### config.mk
export PLATFORM = asap7
export DESIGN_NAME = sys_skewer
export DESIGN_NICKNAME = d
export VERILOG_FILES = /design/src/rtl/sys_pkg.sv /design/src/rtl/sys_delay_line.sv /design/src/rtl/sys_skewer.sv
export SDC_FILE = /design/constraint.sdc
export NUM_CORES = 1
export LEC_CHECK = 0
export BUFFER_PORTS_ARGS = -buffer_cell BUFx2_ASAP7_75t_R
export CAP_MARGIN = 20
export CORE_ASPECT_RATIO = 0.6
export CORE_UTILIZATION = 40
export CORNER = BC
export DETAILED_ROUTE_END_ITERATION = 16
export GPL_ROUTABILITY_DRIVEN = 0
export SLEW_MARGIN = 20
export SYNTH_ARGS = -nofsm -noshare
export SYNTH_HDL_FRONTEND = slang
export SYNTH_HIERARCHICAL = 1
export SYNTH_MINIMUM_KEEP_SIZE = 0
export SYNTH_SLANG_ARGS = --single-unit
### constraint.sdc
# times in ps, capacitances in fF
create_clock -name clk -period 310 [get_ports clk]
set_input_delay 77.5 -clock clk [delete_from_list [all_inputs] [get_ports clk]]
set_output_delay 77.5 -clock clk [all_outputs]
set_load 2 [all_outputs]
### src/rtl/sys_pkg.sv
// sys_pkg: shared types and sizing helpers for the systolic summing blocks
// (sys_skewer, sys_sum, sys_stacker).
//   state_e      - skewer FSM states
//   cnt_width()  - bits needed to hold 0..max_val, never less than 1
//   lane_vec_t   - lane vector at the default geometry
package sys_pkg;

    typedef enum logic [1:0] {
        IDLE  = 2'd0,
        LOAD  = 2'd1,
        DRAIN = 2'd2
    } state_e;

    // Default geometry; modules override through their own parameters.
    localparam int BIT_SIZE_DEF   = 4;
    localparam int NERVES_DEF     = 4;
    localparam int DEPTH_IN_DEF   = 2;

    // Counter widths at the default geometry: input count 0..DepthIn,
    // drain count 0..NumOfNerves-1.
    localparam int IN_CNT_W_DEF    = $clog2(DEPTH_IN_DEF + 1);
    localparam int DRAIN_CNT_W_DEF = $clog2(NERVES_DEF);

    typedef logic [NERVES_DEF-1:0][BIT_SIZE_DEF-1:0] lane_vec_t;

    // Width of a counter spanning 0..max_val; clamped to 1 so degenerate
    // geometries never produce zero-width vectors.
    function automatic int cnt_width(input int max_val);
        return (max_val < 2) ? 1 : $clog2(max_val + 1);
    endfunction

endpackage

### src/rtl/sys_delay_line.sv
// sys_delay_line: fixed-length shift register used to skew one lane.
//   clk   - rising-edge clock
//   res_n - synchronous active-high reset, clears every stage
//   din   - lane input
//   dout  - din delayed by Depth cycles (Depth=0 is a plain wire)
module sys_delay_line #(
    parameter int Depth = 1,
    parameter int Width = 8
) (
    input  logic             clk,
    input  logic             res_n,
    input  logic [Width-1:0] din,
    output logic [Width-1:0] dout
);

    if (Depth == 0) begin : g_wire
        assign dout = din;
    end else begin : g_sr
        logic [Depth-1:0][Width-1:0] stage_q;
        logic [Depth-1:0][Width-1:0] stage_d;

        always_comb begin
            stage_d[0] = din;
            for (int i = 1; i < Depth; i++) begin
                stage_d[i] = stage_q[i-1];
            end
        end

        always_ff @(posedge clk) begin
            if (res_n) begin
                stage_q <= '0;
            end else begin
                stage_q <= stage_d;
            end
        end

        assign dout = stage_q[Depth-1];
    end

endmodule

### src/rtl/sys_skewer.sv
// sys_skewer: turns a frame of DepthIn row-aligned vectors into the diagonal
// stream consumed by sys_sum. Lane j is delayed j cycles; empty diagonal
// slots carry zero. Framing (out_valid/out_start/out_last) is generated here.
//   clk, res_n      - clock, synchronous active-high reset
//   in_valid/start  - input vector valid / first vector of a frame
//   in_data         - aligned vector, lane 0 at LSB
//   in_ready        - vector can be accepted this cycle (low while draining)
//   out_valid/start/last, out_data - skewed slot and its framing
//   err             - sticky protocol error (stray data, early termination)
module sys_skewer
    import sys_pkg::*;
#(
    parameter int BitSize     = 4,
    parameter int NumOfNerves = 4,
    parameter int DepthIn     = 2
) (
    input  logic                                  clk,
    input  logic                                  res_n,
    input  logic                                  in_valid,
    input  logic                                  in_start,
    input  logic [NumOfNerves-1:0][BitSize-1:0]   in_data,
    output logic                                  in_ready,
    output logic                                  out_valid,
    output logic                                  out_start,
    output logic                                  out_last,
    output logic [NumOfNerves-1:0][BitSize-1:0]   out_data,
    output logic                                  err
);

    localparam int IN_CNT_W    = cnt_width(DepthIn);
    localparam int DRAIN_CNT_W = cnt_width(NumOfNerves - 1);

    localparam logic [IN_CNT_W-1:0]    IN_CNT_FINAL = IN_CNT_W'(DepthIn - 1);
    // Remaining drain cycles after a complete frame.
    localparam logic [DRAIN_CNT_W-1:0] DRAIN_FULL   = DRAIN_CNT_W'(NumOfNerves - 1);
    // After early termination the terminating cycle is itself the first
    // drain slot, so one fewer cycle is left.
    localparam logic [DRAIN_CNT_W-1:0] DRAIN_EARLY  =
        DRAIN_CNT_W'((NumOfNerves > 2) ? NumOfNerves - 2 : 0);

    state_e                             state_q, state_d;
    logic [IN_CNT_W-1:0]                in_cnt_q, in_cnt_d;
    logic [DRAIN_CNT_W-1:0]             drain_cnt_q, drain_cnt_d;
    logic                               err_q, err_d;
    logic                               out_valid_q, out_valid_d;
    logic                               out_start_q, out_start_d;
    logic                               out_last_q, out_last_d;
    logic [NumOfNerves-1:0][BitSize-1:0] out_data_q, out_data_d;

    logic                               take;
    logic [NumOfNerves-1:0][BitSize-1:0] lane_in;
    logic [NumOfNerves-1:0][BitSize-1:0] lane_dly;

    // State and datapath registers
    always_ff @(posedge clk) begin
        if (res_n) begin
            state_q     <= IDLE;
            in_cnt_q    <= '0;
            drain_cnt_q <= '0;
            err_q       <= 1'b0;
            out_valid_q <= 1'b0;
            out_start_q <= 1'b0;
            out_last_q  <= 1'b0;
            out_data_q  <= '0;
        end else begin
            state_q     <= state_d;
            in_cnt_q    <= in_cnt_d;
            drain_cnt_q <= drain_cnt_d;
            err_q       <= err_d;
            out_valid_q <= out_valid_d;
            out_start_q <= out_start_d;
            out_last_q  <= out_last_d;
            out_data_q  <= out_data_d;
        end
    end

    // Next state, counters and framing of the slot produced at this edge
    always_comb begin
        state_d     = state_q;
        in_cnt_d    = in_cnt_q;
        drain_cnt_d = drain_cnt_q;
        err_d       = err_q;
        out_valid_d = 1'b0;
        out_start_d = 1'b0;
        out_last_d  = 1'b0;
        case (state_q)
            IDLE: begin
                if (in_valid) begin
                    if (in_start) begin
                        in_cnt_d    = IN_CNT_W'(1);
                        out_valid_d = 1'b1;
                        out_start_d = 1'b1;
                        if (DepthIn == 1) begin
                            if (NumOfNerves == 1) begin
                                out_last_d = 1'b1;
                            end else begin
                                state_d     = DRAIN;
                                drain_cnt_d = DRAIN_FULL;
                            end
                        end else begin
                            state_d = LOAD;
                        end
                    end else begin
                        // Data without a frame start is dropped.
                        err_d = 1'b1;
                    end
                end
            end
            LOAD: begin
                // Every LOAD cycle is a slot: either a real vector or the
                // zero-filled slot of an early termination.
                out_valid_d = 1'b1;
                out_start_d = 1'b1;
                if (in_valid) begin
                    in_cnt_d = in_cnt_q + IN_CNT_W'(1);
                    if (in_cnt_q == IN_CNT_FINAL) begin
                        if (NumOfNerves == 1) begin
                            out_last_d = 1'b1;
                            state_d    = IDLE;
                        end else begin
                            state_d     = DRAIN;
                            drain_cnt_d = DRAIN_FULL;
                        end
                    end
                end else begin
                    err_d = 1'b1;
                    if (NumOfNerves <= 2) begin
                        out_last_d = 1'b1;
                        state_d    = IDLE;
                    end else begin
                        state_d     = DRAIN;
                        drain_cnt_d = DRAIN_EARLY;
                    end
                end
            end
            DRAIN: begin
                out_valid_d = 1'b1;
                drain_cnt_d = drain_cnt_q - DRAIN_CNT_W'(1);
                if (drain_cnt_q == DRAIN_CNT_W'(1)) begin
                    out_last_d = 1'b1;
                    state_d    = IDLE;
                end
            end
            default: begin
                state_d = IDLE;
            end
        endcase
    end

    // Handshake outputs, decoded from state
    always_comb begin
        in_ready = (state_q != DRAIN);
        take     = in_valid && in_ready && (state_q != IDLE || in_start);
    end

    // Lane inputs are zero unless a vector is taken, so the delay lines
    // flush themselves with the zero diagonal padding.
    always_comb begin
        for (int j = 0; j < NumOfNerves; j++) begin
            lane_in[j]    = take ? in_data[j] : '0;
            out_data_d[j] = out_valid_d ? lane_dly[j] : '0;
        end
    end

    for (genvar j = 0; j < NumOfNerves; j++) begin : g_lane
        if (j == 0) begin : g_direct
            assign lane_dly[j] = lane_in[j];
        end else begin : g_dly
            sys_delay_line #(
                .Depth (j),
                .Width (BitSize)
            ) u_dly (
                .clk   (clk),
                .res_n (res_n),
                .din   (lane_in[j]),
                .dout  (lane_dly[j])
            );
        end
    end

    assign out_valid = out_valid_q;
    assign out_start = out_start_q;
    assign out_last  = out_last_q;
    assign out_data  = out_data_q;
    assign err       = err_q;

endmodule
[Word-level counts from Yosys, hierarchy flattened]
Index checks and enable logic that the tools add are counted.
Storage, ports and cells
  flip-flop bits (word level): 50
  bits of input ports: 20
Operators by class
  $add $sub $neg: 2
  multiplexer cells: 20
  eq/ne operators: 12
  reductions and logical operators: 16
  bitwise logic cells: 3
Operators with widths (number)
  $mux 2: 8
  $ne 2x2->1 const B: 7
  $reduce_and 4->1: 3
  $pmux 2 s2: 2
  $reduce_or 2->1: 4
  $eq 2x1->1 const B: 3
  $mux 1: 6
  $pmux 1 s2: 3
  $pmux 2 s3: 1
  $reduce_bool 2->1: 3
  $ne 3x3->1 const B: 1
  $not 1->1: 3
  $reduce_or 3->1: 1
  $add 2x1->2 const B: 1
  $eq 2x2->1 const B: 1
  $logic_and 1x1->1: 2
  $logic_not 2->1: 1
  $reduce_and 2->1: 1
  $sub 2x1->2 const B: 1
  $logic_or 1x1->1: 1

[Logic depth before layout (Yosys ltp)]
  depth in word-level cells: 5
  gate-level depth with buffers: 6
  depth with buffers taken out: 4

[Modules after synthesis]
The synthesis kept the hierarchy.
Modules (own cells, without submodules)
  sys_skewer: area an instance 16.475 sq um, instances 1, cells each 123
  sys_delay_line (g_lane[3].g_dly.u_dly): area an instance 5.365 sq um, instances 1, cells each 30
  sys_delay_line (g_lane[2].g_dly.u_dly): area an instance 3.528 sq um, instances 1, cells each 21
  sys_delay_line (g_lane[1].g_dly.u_dly): area an instance 2.012 sq um, instances 1, cells each 13

[Worst setup path after synthesis]
OpenSTA, ideal clock, no wires.
  path kind: input port to flip-flop
  from: input port res_n
  to: register out_data_q, in the netlist out_data[10]
  cell stages on the path: 5
  arrival time: 160.2 ps
  path slack: 134.9 ps
  data required time: 295.1 ps
  cell sequence: INVx1 OA21x2 OA21x2 BUFx12f AND2x4
Between the ends
  cells in the longest elaborated chain, start to end: 1
Ends and longest elaborated chain
  start: declaration: line sys_skewer.sv:18  | input logic res_n,
  $reduce_or 2->1 (no line)
  end signal: assignment: line sys_skewer.sv:73  | out_data_q <= out_data_d;
  end: declaration: line sys_skewer.sv:48  | logic [NumOfNerves-1:0][BitSize-1:0] out_data_q, out_data_d;
Every way passes these cells.
A chain may end at the register's enable or synchronous reset.

[Worst setup path after layout]
  from: register state_q[0]
  to: output port in_ready
Between the ends
  cells in the longest elaborated chain, start to end: 1
Ends and longest elaborated chain
  start: declaration: line sys_skewer.sv:41  | state_e state_q, state_d;
  start signal: assignment: line sys_skewer.sv:66  | state_q <= state_d;
  $ne 2x2->1: line sys_skewer.sv:152  | in_ready = (state_q != DRAIN);
  end: declaration: line sys_skewer.sv:22  | output logic in_ready,
Every way passes these cells.

==> flow_summary.json <==
{
  "crit_path_max_fanout": 10,
  "cts.sinks": 50,
  "cts_tree": "done",
  "fin_crit_ps": 238,
  "status": "completed",
  "rsz0062_at_grt": "false",
  "yosysWarningCount": 35,
  "synth_top_area_share_pct": 53.2,
  "crit_start": "state_q[0]",
  "grt_max_degree": 21,
  "h-tree-depth": 2,
  "yosysTopAreaCell": "DFFHQNx1",
  "r2r_start": "state_q[0]",
  "r2r_slack_ps": 134,
  "final_layout_size_suffix_gt1_share_pct": 42.1,
  "fmax_ghz": 4.20,
  "clkTransAtPathRegs_ps": 20,
  "hpwlAfterDp_um": 257,
  "drtIter0Drc": 66,
  "syn2layout_area_growth_pct": 15.4,
  "setup-violations-final": 0,
  "io_pins": 41,
  "drt_wl_total_um": 334,
  "clock_latency_ps": 42,
  "vdd_drop_max_v": 0.00571,
  "setup_slack_ps": 72.1,
  "critical_path.cell_chain": "NAND2x2 > BUFx2",
  "critPathArrivalTime_ps": 160,
  "tns_ps": 0,
  "seq_area_frac_synth_pct": 53.2,
  "first_global_vias": 1311,
  "p_leak_nw": 20.1,
  "period_share_pct": 76.8,
  "cts_buffer_depth": 2,
  "core_area_sq_um": 66.1,
  "cpPeakStageDelay_ps": 74,
  "nets": 248,
  "ys_types": 24,
  "drc": 0,
  "drtAntennaViolNets": 0,
  "syn_area_sq_um": 27.4,
  "grt_usage_pct": 4.12,
  "synthTopCellsByArea": "DFFHQNx1 (53%), AND2x4 (11%), INVx1 (6.1%)",
  "ctsResizeCount": 0,
  "grt_first_pass_wirelength_um": 543,
  "critPathKind": "flop to primary output",
  "worst-path-buf-inv": 1,
  "grt_overflow": 0,
  "cts_hold_buf": 0,
  "finClkSkew_ps": 2.04,
  "antenna_cells": 0,
  "critPathSlowestCell": "DFFHQNx1",
  "die_w_um": 12.7,
  "start_util_pct": 41.4,
  "portBuffers": 40,
  "relSlewSlack_pct": 70.5,
  "drt_pass1_iterations": 4,
  "p_per_area_nw_per_um2": 14600,
  "slew_violations": 0,
  "viasPerCell": 5.14,
  "wire_per_inst_um": 1.22,
  "num_vias": 1407,
  "synth_cells": 187,
  "synth_nets": 207,
  "die_y_um": 8.41,
  "hp-start": "g_lane[3].g_dly.u_dly/g_sr.stage_d[11]",
  "tightest_slew_ps": 94.3,
  "die_area_sq_um": 107,
  "power.total_mw": 0.461,
  "tritoncts.num_buffers": 5,
  "holdCritPathClass": "flop to flop",
  "synth_seq_cells": 50,
  "cts_root_buf": "BUFx4",
  "drv_cap": 0,
  "hold_viol": 0,
  "synth.avg_cell_area_sq_um": 0.146,
  "post-place-ws_ps": 105,
  "critPathLaunchType": "flop",
  "cts_setup_buffers": 0,
  "cp-end-kind": "primary output",
  "cp.required_ps": 233,
  "critical_path.top_delay_family": "flip-flops",
  "core.rowCount": 23
}
## worst paths after layout
| check | to | cells past startpoint |
|---|---|---|
| setup / recovery | in_ready | 2 |
| hold / removal | g_lane[3].g_dly.u_dly/dout[3] | 1 |
| setup reg to reg | g_lane[2].g_dly.u_dly/g_sr.stage_d[5] | 4 |
| hold reg to reg | g_lane[3].g_dly.u_dly/dout[3] | 1 |
## cells by family after synthesis
logic type / Yosys count / synth area share [%]
simple gates: 66 / 26.0
flops: 50 / 53.2
buf+inv: 50 / 12.3
compound gates: 20 / 7.88
xor+xnor: 1 / 0.586
## per-stage QoR
stage | cell area [sq um] | hold WS, ps | instances | utilization [%]
after CTS | 31.6 | 31.3 | 274 | 47.8
after global placement | 30.6 | 32.9 | 267 | 46.3
final | 31.6 | 31.5 | 274 | 47.8
after global routing | 31.6 | 31.8 | 274 | 47.8
after floorplan | 27.4 | 32.4 | 187 | -
after detailed placement | 30.6 | 33.1 | 267 | 46.3
## synthesized netlist by cell type
master,number
DFFHQNx1,50
INVx1,38
AND2x4,21
AND3x1,15
NOR2x1,14
AND2x2,8
OA21x2,8
AO21x1,6
BUFx12f,3
OA211x2,3
AND4x1,2
AOI211x1,2
BUFx2,2
INVx4,2
INVx8,2
NAND2x1,2
OR3x1,2
BUFx3,1
BUFx4f,1
INVx5,1
NAND2x2,1
OAI21x1,1
OR4x2,1
XOR2x2,1
## metal layers
metal / global-route usage, % / wire length, um / vias to the layer above
M1: - / - / 639
M2: 8.88 / 148 / 658
M3: 6.72 / 126 / 83
M4: 2.95 / 39 / 27
M5: 1.92 / 19 / 0
M6: 0 / 0 / 0
M7: 0 / 0 / -
## power by group
part	leakage (nW)	internal (mW)	switching, mW	total [mW]
registers	8.20	0.251	0.00491	0.256
clock network	0.881	0.0858	0.0745	0.160
logic	11.0	0.0226	0.0228	0.0454
## worst reg2reg max path: cells and delay by family, from the launching register on
kind	cells	stage delay, ps
simple gates	2	41
flops	1	74
buf+inv	1	17
compound gates	1	36
## area by class of cell
class                   instances  area, sq um
fillers                       337         34.5
flip-flops and latches         50         14.6
multi-input cells              87         9.43
repair buffers                 41         3.00
inverters                      43         2.23
well taps                      46         1.34
clock buffers                   7         1.02
## registers in the layout, summed over array words and instances, names as in the netlist
name / flops
out_last: 1
out_data: 16
err: 1
drain_cnt_q: 2
out_valid: 1
g_lane.g_dly.u_dly/dout: 12
state_q: 2
in_cnt_q: 2
out_start: 1
g_lane.g_dly.u_dly/g_sr.stage_d: 12
## layout by cell type, fill, tap and decap left out, drive strengths merged
cell / Yosys / layout
AND4: 2 / 2
OR4: 1 / 1
OA211: 3 / 3
OA21: 8 / 8
NAND2: 3 / 3
AOI211: 2 / 2
OR3: 2 / 2
AO21: 6 / 6
XOR2: 1 / 1
NOR2: 14 / 14
DFFHQN: 50 / 50
BUF: 7 / 48
INV: 43 / 43
AND3: 15 / 15
AND2: 29 / 29
OAI21: 1 / 1
No activity file was read; power rests on OpenSTA's default activity.
